File: config.mk
export PLATFORM = ihp-sg13g2
export DESIGN_NAME = mem_ctl_mc
export DESIGN_NICKNAME = d
export VERILOG_FILES = /design/src/rtl/acc_pkg.sv /design/src/rtl/mem_ctl_rr_arb.sv /design/src/rtl/mem_ctl_mc.sv
export SDC_FILE = /design/constraint.sdc
export NUM_CORES = 1
export LEC_CHECK = 0
export BUFFER_PORTS_ARGS = -buffer_cell sg13g2_buf_2
export CORE_AREA = 18 18 178 181
export CTS_BUF_LIST = sg13g2_buf_4
export DETAILED_ROUTE_END_ITERATION = 7
export DIE_AREA = 0 0 196 199
export PLACE_DENSITY = 0.76
export SLEW_MARGIN = 20
export SYNTH_ARGS = -nofsm -noshare
export SYNTH_HDL_FRONTEND = slang
export SYNTH_SLANG_ARGS = --single-unit
File: constraint.sdc
create_clock -name clk_i -period 2 [get_ports clk_i]
set_input_delay 0 -clock clk_i [delete_from_list [all_inputs] [get_ports clk_i]]
set_output_delay 0 -clock clk_i [all_outputs]
set_load 0.01 [all_outputs]
File: src/rtl/acc_pkg.sv
// Shared accelerator types plus channel-count and channel-ID definitions
// used by the multi-channel memory controller.
package acc_pkg;

  typedef logic [31:0] data_t;
  typedef logic [31:0] addr_t;

  localparam int MEM_CTL_NUM_CH = 4;

  typedef logic [$clog2(MEM_CTL_NUM_CH)-1:0] ch_id_t;

endpackage

File: src/rtl/mem_ctl_rr_arb.sv
// Round-robin arbiter: grants the first requester at or after its pointer
// and moves the pointer past the winner only when the grant is consumed.
module mem_ctl_rr_arb #(
  parameter  int N   = 4,
  localparam int IDW = (N > 1) ? $clog2(N) : 1
) (
  input  logic           clk_i,
  input  logic           rst_i,
  input  logic [N-1:0]   req_i,
  input  logic           advance_i,
  output logic [IDW-1:0] gnt_id_o,
  output logic           gnt_vld_o
);

  logic [IDW-1:0] ptr_q, ptr_d;
  int             idx;

  // Scan from the far end down so the lowest offset from ptr wins last.
  always_comb begin
    gnt_id_o  = '0;
    gnt_vld_o = 1'b0;
    idx       = 0;
    for (int k = N - 1; k >= 0; k--) begin
      idx = (int'(ptr_q) + k) % N;
      if (req_i[IDW'(idx)]) begin
        gnt_id_o  = IDW'(idx);
        gnt_vld_o = 1'b1;
      end
    end
    ptr_d = ptr_q;
    if (advance_i && gnt_vld_o)
      ptr_d = (gnt_id_o == IDW'(N - 1)) ? '0 : gnt_id_o + IDW'(1);
  end

  always_ff @(posedge clk_i) begin
    if (rst_i) ptr_q <= '0;
    else       ptr_q <= ptr_d;
  end

endmodule

File: src/rtl/mem_ctl_mc.sv
// Multi-channel memory controller: RR read/write arbitration, in-order read
// routing through an ID FIFO, sticky unsolicited-rvalid error.
// Optional per-channel handshake counters under MEM_CTL_MC_PERF_EN.
module mem_ctl_mc
  import acc_pkg::*;
#(
  parameter int NUM_CH    = MEM_CTL_NUM_CH,
  parameter int DATA_W    = 32,
  parameter int ADDR_W    = 32,
  parameter int MAX_OUTST = 4
) (
  input  logic                           clk_i,
  input  logic                           rst_i,
  input  logic [DATA_W-1:0]              mem_rdata_i,
  input  logic                           mem_rvalid_i,
  input  logic                           mem_rready_i,
  input  logic                           mem_wready_i,
  output logic                           mem_rden_o,
  output logic [ADDR_W-1:0]              mem_raddr_o,
  output logic                           mem_wren_o,
  output logic [ADDR_W-1:0]              mem_waddr_o,
  output logic [DATA_W-1:0]              mem_wdata_o,
  input  logic [NUM_CH-1:0]              ctl_rden_i,
  input  logic [NUM_CH-1:0][ADDR_W-1:0]  ctl_raddr_i,
  output logic [NUM_CH-1:0]              ctl_rready_o,
  output logic [NUM_CH-1:0]              ctl_rvalid_o,
  output logic [DATA_W-1:0]              ctl_rdata_o,
  input  logic [NUM_CH-1:0]              ctl_wren_i,
  input  logic [NUM_CH-1:0][ADDR_W-1:0]  ctl_waddr_i,
  input  logic [NUM_CH-1:0][DATA_W-1:0]  ctl_wdata_i,
  output logic [NUM_CH-1:0]              ctl_wready_o,
  output logic                           err_o
`ifdef MEM_CTL_MC_PERF_EN
  ,
  output logic [NUM_CH-1:0][31:0]        perf_rd_cnt_o,
  output logic [NUM_CH-1:0][31:0]        perf_wr_cnt_o
`endif
);

  localparam int CHW = $clog2(NUM_CH);
  localparam int PW  = $clog2(MAX_OUTST);
  localparam int CW  = PW + 1;

  logic [CHW-1:0] rgnt, wgnt;
  logic           rgnt_vld, wgnt_vld;
  logic           rd_hs, wr_hs, pop, fifo_full, fifo_empty;

  logic [CHW-1:0] fifo_q [MAX_OUTST];
  logic [CHW-1:0] fifo_d [MAX_OUTST];
  logic [PW-1:0]  wp_q, wp_d, rp_q, rp_d;
  logic [CW-1:0]  cnt_q, cnt_d;
  logic           err_q, err_d;

  mem_ctl_rr_arb #(.N(NUM_CH)) u_rd_arb (
    .clk_i     (clk_i),
    .rst_i     (rst_i),
    .req_i     (ctl_rden_i),
    .advance_i (rd_hs),
    .gnt_id_o  (rgnt),
    .gnt_vld_o (rgnt_vld)
  );

  mem_ctl_rr_arb #(.N(NUM_CH)) u_wr_arb (
    .clk_i     (clk_i),
    .rst_i     (rst_i),
    .req_i     (ctl_wren_i),
    .advance_i (wr_hs),
    .gnt_id_o  (wgnt),
    .gnt_vld_o (wgnt_vld)
  );

  // A full FIFO blocks the request even when a pop frees a slot this cycle.
  always_comb begin
    fifo_full   = (cnt_q == CW'(MAX_OUTST));
    fifo_empty  = (cnt_q == '0);
    mem_rden_o  = rgnt_vld & ~fifo_full;
    rd_hs       = mem_rden_o & mem_rready_i;
    pop         = mem_rvalid_i & ~fifo_empty;
    mem_raddr_o = rgnt_vld ? ctl_raddr_i[rgnt] : '0;

    ctl_rready_o = '0;
    if (rd_hs) ctl_rready_o[rgnt] = 1'b1;

    ctl_rvalid_o = '0;
    ctl_rdata_o  = '0;
    if (pop) begin
      ctl_rvalid_o[fifo_q[rp_q]] = 1'b1;
      ctl_rdata_o                = mem_rdata_i;
    end

    fifo_d = fifo_q;
    wp_d   = wp_q;
    rp_d   = rp_q;
    if (rd_hs) begin
      fifo_d[wp_q] = rgnt;
      wp_d         = wp_q + PW'(1);
    end
    if (pop) rp_d = rp_q + PW'(1);
    cnt_d = cnt_q + CW'(rd_hs) - CW'(pop);

    err_d = err_q | (mem_rvalid_i & fifo_empty);
  end

  always_comb begin
    mem_wren_o   = wgnt_vld;
    wr_hs        = wgnt_vld & mem_wready_i;
    mem_waddr_o  = wgnt_vld ? ctl_waddr_i[wgnt] : '0;
    mem_wdata_o  = wgnt_vld ? ctl_wdata_i[wgnt] : '0;
    ctl_wready_o = '0;
    if (wgnt_vld) ctl_wready_o[wgnt] = mem_wready_i;
  end

  always_ff @(posedge clk_i) begin
    if (rst_i) begin
      wp_q  <= '0;
      rp_q  <= '0;
      cnt_q <= '0;
      err_q <= 1'b0;
    end else begin
      wp_q  <= wp_d;
      rp_q  <= rp_d;
      cnt_q <= cnt_d;
      err_q <= err_d;
    end
    fifo_q <= fifo_d;
  end

  assign err_o = err_q;

`ifdef MEM_CTL_MC_PERF_EN
  logic [NUM_CH-1:0][31:0] perf_rd_q, perf_rd_d, perf_wr_q, perf_wr_d;

  // Saturating counters: stick at all-ones rather than wrapping.
  always_comb begin
    perf_rd_d = perf_rd_q;
    perf_wr_d = perf_wr_q;
    for (int c = 0; c < NUM_CH; c++) begin
      if (rd_hs && rgnt == CHW'(c) && perf_rd_q[c] != '1)
        perf_rd_d[c] = perf_rd_q[c] + 32'd1;
      if (wr_hs && wgnt == CHW'(c) && perf_wr_q[c] != '1)
        perf_wr_d[c] = perf_wr_q[c] + 32'd1;
    end
  end

  always_ff @(posedge clk_i) begin
    if (rst_i) begin
      perf_rd_q <= '0;
      perf_wr_q <= '0;
    end else begin
      perf_rd_q <= perf_rd_d;
      perf_wr_q <= perf_wr_d;
    end
  end

  assign perf_rd_cnt_o = perf_rd_q;
  assign perf_wr_cnt_o = perf_wr_q;
`endif

endmodule
==> results of run 1 <==
[synth_stat cells (20+ instances only)]
cell type  number
a21oi_1        81
a221oi_1       69
and2_1         34
buf_1          32
buf_2          42
buf_8          21
dfrbpq_1       20
inv_1          71
nand3_1       193
nand4_1        32
nor2b_1        71
nor3_1         72
[layout make-up]
class / instances / area (um^2) / share of cell area [%]
sequential: 20 / 980 / 6.92
timing repair buffer: 713 / 6250 / 44.1
multi-input combinational: 631 / 6330 / 44.7
tie: 20 / 145 / 1.03
inverter: 71 / 386 / 2.73
clock buffer: 5 / 72.6 / 0.513
[worst max-delay path, cell delays in order, from the launching register on]
cell and delay [ns]:
dfrbpq_1 0.23, buf_1 0.14, nand2b_1 0.11, a21oi_1 0.09, or3_1 0.25, buf_2 0.16
buf_1 0.17, a221oi_1 0.20, a21oi_1 0.13, buf_2 0.12
[routing by layer]
metal   GRT usage [%]  part of all wire, %  vias to the layer above
Metal4          0.829                  6.6                        4
Metal1              -                    -                     4257
Metal3           23.7                   48                      442
Metal5              0                0.033                        -
Metal2           33.7                   46                     3976
[final timing paths]
check | slack, ns | endpoint | cells after the start
setup / recovery | 0.21 | mem_waddr_o[7] | 9
hold / removal | 0.04 | u_wr_arb.ptr_q[1] | 3
setup reg to reg | 0.55 | u_wr_arb.ptr_q[1] | 8
hold reg to reg | 0.28 | err_o | 2
[where the power goes]
part           internal, mW  switching (mW)
Combinational         0.830           0.946
Sequential            0.638          0.0372
Clock                0.0919          0.0874
Total                  1.56            1.07
[repair_timing]
item / CTS / global route
endpoints found under the setup margin: 0 / 0
setup buffers: 0 / 0
hold buffers: 1 / 0
endpoints found under the hold margin: 6 / 0
[flip-flops by register name, indices dropped and copies added (netlist names)]
name	flops
err_o	1
cnt_q	3
u_wr_arb.ptr_q	2
rp_q	2
u_rd_arb.ptr_q	2
fifo_q	8
wp_q	2
[through the flow]
| step | instance area [um^2] | setup slack, ns | instances |
|---|---|---|---|
| global route | 14200 | 0.0609 | 1460 |
| floorplan | 9320 | 0.863 | 852 |
| global placement | 14100 | 0.506 | 1454 |
| finish | 14200 | 0.210 | 1460 |
| CTS | 14200 | 0.223 | 1460 |
| detailed placement | 14100 | 0.444 | 1454 |
[cell families (layout without fill, tap and decap cells)]
group | count (synthesis) | in the layout | synth area share (%)
AO/OA/AOI/OAI | 159 | 159 | 19.9
XOR/XNOR | 4 | 4 | 0.632
buffers and inverters | 181 | 789 | 20.3
flip-flops | 20 | 20 | 10.7
multiplexers | 9 | 9 | 2.21
other | 1 | 20 | 0.0790
AND/OR/NAND/NOR | 459 | 459 | 46.2
==> results.cfg, run 1 <==
[cts]
cts_resized = 0
tritoncts = built
cts_root_buf = buf_4
clk_latency_ns = 0.19
clkSinkCount = 20
htreeDepth = 2
numCtsBuffers = 5
clockBufferDepth = 2
cts.reportedPaths.clkPinSlew_ns = 0.04

[worst_setup_path]
cp_max_fo = 8
r2r-start = u_wr_arb.ptr_q[1]
start_kind = flip-flop
cp.arrival_ns = 1.79
setup.worst_path.start = u_wr_arb.ptr_q[1]
worstSetupEndpointType = primary output
crit_type = reg -> out
cp.required_ns = 2.00

[timing]
drv_fanout = 0
rsz0062_at_grt = no
finClkSkew_ns = 0.00425
fmax_ghz = 0.559
finalHoldViolCount = 0
tns_ns = 0
tightest_slew_ns = 0.370
period_minus_slack_ns = 1.79
slew_violations = 0
period_share_pct = 89.5
relSlewSlack_pct = 85.2
setup-violations-final = 0
worst_hold_slack_ns = 0.0373

[finish]
drive_above_1_share_pct = 40.5
area_delta_synth_final_pct = 54.2
postLayoutCoreUtil_pct = 56.0
n_antenna_cell = 0
final_cell_mix = buf_2 (581), nand3_1 (193), buf_1 (130)
layout_commonest_cell = buf_2
fin_nets = 1891
n_fill_cell = 1562

[placement]
dpl.hpwl_um = 39900
gp_congestion = 0.703
port-buffer-count = 571

[yosys]
syn_avg_cell_area_um2 = 11.0
synth_seq_cells = 20
synthCells = 833
ys_seq_area_share_pct = 10.7
ys_top_cells_by_area = nand3_1 (19%), a221oi_1 (11%), dfrbpq_1 (11%)
synthFlopType = dfrbpq_1
yosysTopAreaCell = nand3_1
synth_top_area_share_pct = 19.1
synth.distinct_cells = 34
synth_area_um2 = 9180
ys_warn_count = 1

[global_routing]
grt_use_total_pct = 14.2
grt_max_degree = 9
grt_first_pass_wirelength_um = 62600
antenna_found_initial = 0
grt_pass1_vias = 8286
gr-total-overflow = 0

[detailed_routing]
vias = 8679
dr.pass1.iters = 5
via_per_inst = 5.94
drtAntennaViolNets = 0
wl_metal4_um = 2980
drcViolationCount = 0
wl_metal3_um = 21400
wirelength_um = 45000
drt-metal2-wl_um = 20600
drtIter0Drc = 671
wl_per_cell_um = 30.8

[floorplan]
die-area_um2 = 39000
initial_utilization_pct = 36.3
core_um2 = 25300
n_tap_cell = 0
rows = 42
io_pins = 572
die_x_um = 196
die_y_um = 199

[power_and_ir_drop]
power_mw = 2.63
power_leakage_nw = 771
power_density_nw_per_um2 = 186
irDropWorstVdd_mv = 3.93

[flow_run]
maxCapViolations = 0

[run_status]
status = completed

[hold_path]
worst_hold_startpoint = mem_wready_i
hp-class = in -> reg
Power figures use the tool's default switching activity.
==> run 2: changes to the inputs <==
--- a/config.mk
+++ b/config.mk
@@ -6,11 +6,11 @@
 export NUM_CORES = 1
 export LEC_CHECK = 0
 export BUFFER_PORTS_ARGS = -buffer_cell sg13g2_buf_2
-export CORE_AREA = 18 18 178 181
+export CORE_AREA = 18 18 177 180
 export CTS_BUF_LIST = sg13g2_buf_4
 export DETAILED_ROUTE_END_ITERATION = 7
-export DIE_AREA = 0 0 196 199
-export PLACE_DENSITY = 0.76
+export DIE_AREA = 0 0 195 198
+export PLACE_DENSITY = 0.77
 export SLEW_MARGIN = 20
 export SYNTH_ARGS = -nofsm -noshare
 export SYNTH_HDL_FRONTEND = slang
==> results.cfg, run 2 (synthesis gave the netlist of run 1 again) <==
[finish]
final_cell_mix = buf_2 (584), nand3_1 (193), buf_1 (127)
largest_reg_flops = 8
drive_above_1_share_pct = 40.8
fin_nets = 1893
n_antenna_cell = 0
layout_commonest_cell = buf_2
area_delta_synth_final_pct = 54.8
regMostFlops = fifo_q
top_regs = fifo_q (8), cnt_q (3)

[placement]
dpl.hpwl_um = 39600
place_ws_ns = 0.340
port-buffer-count = 571
gp_congestion = 0.705

[detailed_routing]
dr.pass1.iters = 7
drtAntennaViolNets = 0
wl_metal4_um = 1980
vias = 8662
drt-metal2-wl_um = 21500
wl_per_cell_um = 30.4
routed.top_layer = Metal5
via_per_inst = 5.92
drcViolationCount = 0
drtIter0Drc = 756
wl_metal3_um = 20900
wirelength_um = 44400

[worst_setup_path]
cp.required_ns = 2.00
rr_endpoint = u_wr_arb.ptr_q[1]
r2r-start = u_wr_arb.ptr_q[0]
cp_cell_sequence = buf_1 > nand2b_1 > a21oi_1 > nor3_2 > buf_2 > buf_2 > buf_1 > nand3_1 > a21oi_1 > buf_2
cpPeakStageDelay_ns = 0.22
start_kind = flip-flop
reg2reg_slack_ns = 0.51
reg2reg_depth = 7
cp_top_family = buffers and inverters
crit_buf_inv = 5
critPathMostFrequentCell = buf_2
cp_max_fo = 8
crit_type = reg -> out
cp.arrival_ns = 1.79
worstSetupEndpointType = primary output
worst_path_max_delay_cell = dfrbpq_1

[timing]
setup-violations-final = 0
finClkSkew_ns = 0.00447
period_share_pct = 89.6
slew_violations = 0
relSlewSlack_pct = 81.4
tns_ns = 0
tightest_slew_ns = 0.467
rsz0062_at_grt = no
fmax_ghz = 0.558
worst_hold_slack_ns = 0.0499
drv_fanout = 0
timing.final.ws_setup_ns = 0.208
finalHoldViolCount = 0
period_minus_slack_ns = 1.79

[power_and_ir_drop]
clkPwrFrac_pct = 6.8
pwr-share-seq_pct = 25.5
irDropWorstVdd_mv = 4.62
power_switching_share_pct = 40.4
power_density_nw_per_um2 = 185
internal_power_mw = 1.57
p_switching_mw = 1.06
pwr-share-comb_pct = 67.7
power_leakage_nw = 761

[floorplan]
rows = 42
core_um2 = 25100
die_x_um = 195
io_pins = 572
initial_utilization_pct = 36.5
die_y_um = 198
die-area_um2 = 38600
n_tap_cell = 0

[cts]
cts_root_buf = buf_4
cts.reportedPaths.clkPinSlew_ns = 0.04
clkSinkCount = 20
cts_resized = 0
tritoncts = built
clockBufferDepth = 2
htreeDepth = 2
numCtsBuffers = 5
clk_latency_ns = 0.18

[run_status]
status = completed

[global_routing]
grt_first_pass_wirelength_um = 62700
gr-total-overflow = 0
antenna_found_initial = 0
grt_use_total_pct = 14.3
grt_max_degree = 9
grt_pass1_vias = 8282

[hold_path]
holdPathEnd = err_o
worst_hold_startpoint = mem_rvalid_i
min_path_cells = 3
hp-class = in -> reg

[flow_run]
maxCapViolations = 0
==> run 2: cell count changes in the layout (fill, tap and decap cells not counted), sizes merged <==
cell	before	now
buf	717	719
==> run 2: power groups by stage <==
stage | sequential, mW | clock, mW | combinational [mW]
final | 0.672 | 0.179 | 1.78
after global routing | 0.678 | 0.199 | 1.92
after CTS | 0.673 | 0.183 | 1.75
after detailed placement | 0.680 | 0 | 1.75
after global placement | 0.678 | 0 | 1.73
after floorplan | 0.662 | 0 | 1.05
==> run 2: cell type report <==
cell class	instances	area, um^2
tie cells	20	145
clock buffers	5	72.6
repair buffers	715	6300
fillers	1548	10900
multi-input cells	631	6330
flip-flops and latches	20	980
inverters	71	386
==> run 2: through the flow <==
step           instances  instance area [um^2]  utilization [%]  power, mW
3_3_place_gp        1454                 14100             56.1       2.41
2_1_floorplan        852                  9320                -       1.71
5_1_grt             1462                 14200             56.5       2.80
3_5_place_dp        1454                 14100             56.1       2.43
4_1_cts             1460                 14200             56.4       2.61
6_report            1462                 14200             56.5       2.63
==> run 2: timing repair <==
| action | in CTS | in global routing |
|---|---|---|
| hold endpoints to repair | 5 | 0 |
| setup endpoints to repair | 0 | 37 |
| hold buffers | 1 | 0 |
| setup buffers | 0 | 2 |
==> run 2: how the worst max path moves through the flow <==
stage | to | start | slack, ns | cells past startpoint
floorplan | u_rd_arb.ptr_q[1] | u_rd_arb.ptr_q[1] | 0.86 | 8
global route | mem_wdata_o[19] | u_wr_arb.ptr_q[1] | 0.05 | 9
global placement | mem_waddr_o[21] | u_wr_arb.ptr_q[1] | 0.43 | 9
finish | mem_waddr_o[12] | u_wr_arb.ptr_q[1] | 0.21 | 10
detailed placement | mem_waddr_o[21] | u_wr_arb.ptr_q[1] | 0.34 | 9
CTS | mem_waddr_o[21] | u_wr_arb.ptr_q[1] | 0.12 | 9
==> run 2: worst min-delay path: stages <==
cell     delay [ns]
buf_2          0.09
a21oi_1        0.08
nor2_1         0.03
==> run 2: metal layers <==
layer | vias up | global-route usage (%)
Metal5 | - | 0
Metal4 | 8 | 0.278
Metal3 | 400 | 23.9
Metal2 | 3994 | 34.3
Metal1 | 4260 | -
==> run 3: changes to the inputs <==
==> constraint.sdc (replaced) <==
create_clock -name clk_i -period 2 [get_ports clk_i]
set_input_delay 0.5 -clock clk_i [delete_from_list [all_inputs] [get_ports clk_i]]
set_output_delay 0.5 -clock clk_i [all_outputs]
set_load 0.01 [all_outputs]
==> results.cfg, run 3 (synthesis gave the netlist of run 1 again) <==
[floorplan]
die-area_um2 = 38600
rows = 42
die_y_um = 198
initial_utilization_pct = 36.5
io_pins = 572
n_tap_cell = 0
die_x_um = 195
core_um2 = 25100

[worst_setup_path]
cp.required_ns = 1.50
worst_path_max_delay_cell = or3_2
worstSetupEndpointType = primary output
reg2reg_slack_ns = 0.60
cp_cell_sequence = buf_16 > nor2b_2 > buf_1 > nor2b_2 > or3_2 > buf_8 > buf_4 > a221oi_1 > a21oi_1 > buf_2
reg2reg_depth = 9
start_kind = input port
critPathMostFrequentCell = nor2b_2
rr_endpoint = u_wr_arb.ptr_q[1]
cp_top_family = buffers and inverters
setup.worst_path.start = ctl_wren_i[2]
cp.arrival_ns = 1.65
cpPeakStageDelay_ns = 0.23
r2r-start = u_wr_arb.ptr_q[1]
cp_max_fo = 7
crit_buf_inv = 5
crit_type = in -> out

[cts]
htreeDepth = 2
cts.reportedPaths.clkPinSlew_ns = 0.04
clk_latency_ns = 0.19
tritoncts = built
clkSinkCount = 20
cts_root_buf = buf_4
clockBufferDepth = 2
numCtsBuffers = 5

[finish]
regMostFlops = fifo_q
top_regs = fifo_q (8), cnt_q (3)
n_antenna_cell = 0
largest_reg_flops = 8
final_cell_mix = buf_2 (606), nand3_1 (193), a21oi_1 (75)
fin_nets = 1954
area_delta_synth_final_pct = 81.6
n_fill_cell = 1356
layout_commonest_cell = buf_2
drive_above_1_share_pct = 49.5

[global_routing]
use_metal4_pct = 0.487
grt_use_total_pct = 14.8
gr-total-overflow = 0
antenna_found_initial = 0
grt_max_degree = 9
grt_first_pass_wirelength_um = 65400
grt_busiest_layer = Metal2
grt_pass1_vias = 8773
metal3_usage_pct = 24.7
metal2_usage_pct = 35.5

[hold_path]
hp-class = reg -> reg
holdPathEnd = fifo_q[2]
worst_hold_startpoint = fifo_q[2]
min_path_cells = 2

[detailed_routing]
wl_per_cell_um = 30.8
drtAntennaViolNets = 0
wirelength_um = 46900
drcViolationCount = 0
vias = 8989
dr.pass1.iters = 5
via_per_inst = 5.90
drtIter0Drc = 613

[timing]
timing.final.ws_setup_ns = -0.154
period_minus_slack_ns = 2.15
tns_ns = -5.21
period_share_pct = 108
tightest_slew_ns = 0.368
finClkSkew_ns = 0.00409
finalHoldViolCount = 0
setup-violations-final = 66
relSlewSlack_pct = 85.3
drv_fanout = 0
rsz0062_at_grt = yes
fmax_ghz = 0.464
slew_violations = 0

[placement]
gp_congestion = 0.703
port-buffer-count = 571
dpl.hpwl_um = 40300
place_ws_ns = -0.194

[power_and_ir_drop]
internal_power_mw = 2.00
power_leakage_nw = 684
p_switching_mw = 1.17
power_switching_share_pct = 36.9
power_mw = 3.16
power_density_nw_per_um2 = 190
clkPwrFrac_pct = 5.6
pwr-share-seq_pct = 21.4
pwr-share-comb_pct = 73.0
irDropWorstVdd_mv = 6.19

[flow_run]
maxCapViolations = 0

[run_status]
violations = negative setup slack
status = complete, but fails checks
run 3: cell types whose count changed in the layout (fill, tap and decap cells not counted), sizes merged:
cell / delta
dlygate4sd3: -1
buf: +62
run 3: worst max path at each step:
stage / cells after the start / to / slack [ns]
3_3_place_gp: 10 / mem_waddr_o[21] / -0.14
5_1_grt: 10 / mem_waddr_o[2] / -0.22
2_1_floorplan: 9 / mem_waddr_o[0] / 0.11
3_5_place_dp: 11 / mem_raddr_o[13] / -0.19
4_1_cts: 11 / mem_waddr_o[16] / -0.10
6_report: 10 / mem_waddr_o[2] / -0.15
run 3: final cells by class:
| cell class | instances | area (um^2) | share of cell area [%] |
|---|---|---|---|
| Timing Repair Buffer | 776 | 8620 | 51.7 |
| Multi-Input combinational cell | 631 | 6470 | 38.8 |
| Sequential cell | 20 | 980 | 5.87 |
| Inverter | 71 | 388 | 2.33 |
| Tie cell | 20 | 145 | 0.870 |
| Clock buffer | 5 | 72.6 | 0.435 |
run 3: metrics by stage:
step | util (%) | cell area, um^2 | hold slack, ns | std cells
2_1_floorplan | - | 9320 | 0.262 | 852
3_3_place_gp | 60.0 | 15100 | 0.274 | 1492
3_5_place_dp | 60.0 | 15100 | 0.279 | 1494
4_1_cts | 63.0 | 15900 | 0.290 | 1513
5_1_grt | 66.3 | 16700 | 0.316 | 1523
6_report | 66.3 | 16700 | 0.286 | 1523
run 3: timing repair:
action                                  in CTS  in global routing
gates resized for setup                     70                 97
hold buffers                                 0                  0
pin swaps                                   68                 78
setup buffers                               14                 11
endpoints found under the setup margin      86                102
run 3: metal layers:
metal / vias to the layer above / routed length [um]
Metal5: - / 20
Metal1: 4385 / -
Metal4: 4 / 2640
Metal2: 4157 / 22700
Metal3: 443 / 21500
run 3: worst register-to-register path, delay by kind of cell, from the launching register on:
family | cells | stage delay [ns]
AND/OR/NAND/NOR | 4 | 0.54
buffers and inverters | 4 | 0.40
flip-flops | 1 | 0.21
AO/OA/AOI/OAI | 1 | 0.09
run 3: power by group through the flow:
| stage | logic [mW] | clock network, mW | registers, mW |
|---|---|---|---|
| after floorplan | 1.05 | 0 | 0.662 |
| after global placement | 1.93 | 0 | 0.678 |
| after detailed placement | 1.95 | 0 | 0.683 |
| after CTS | 2.09 | 0.183 | 0.677 |
| after global routing | 2.45 | 0.198 | 0.684 |
| final | 2.31 | 0.177 | 0.676 |
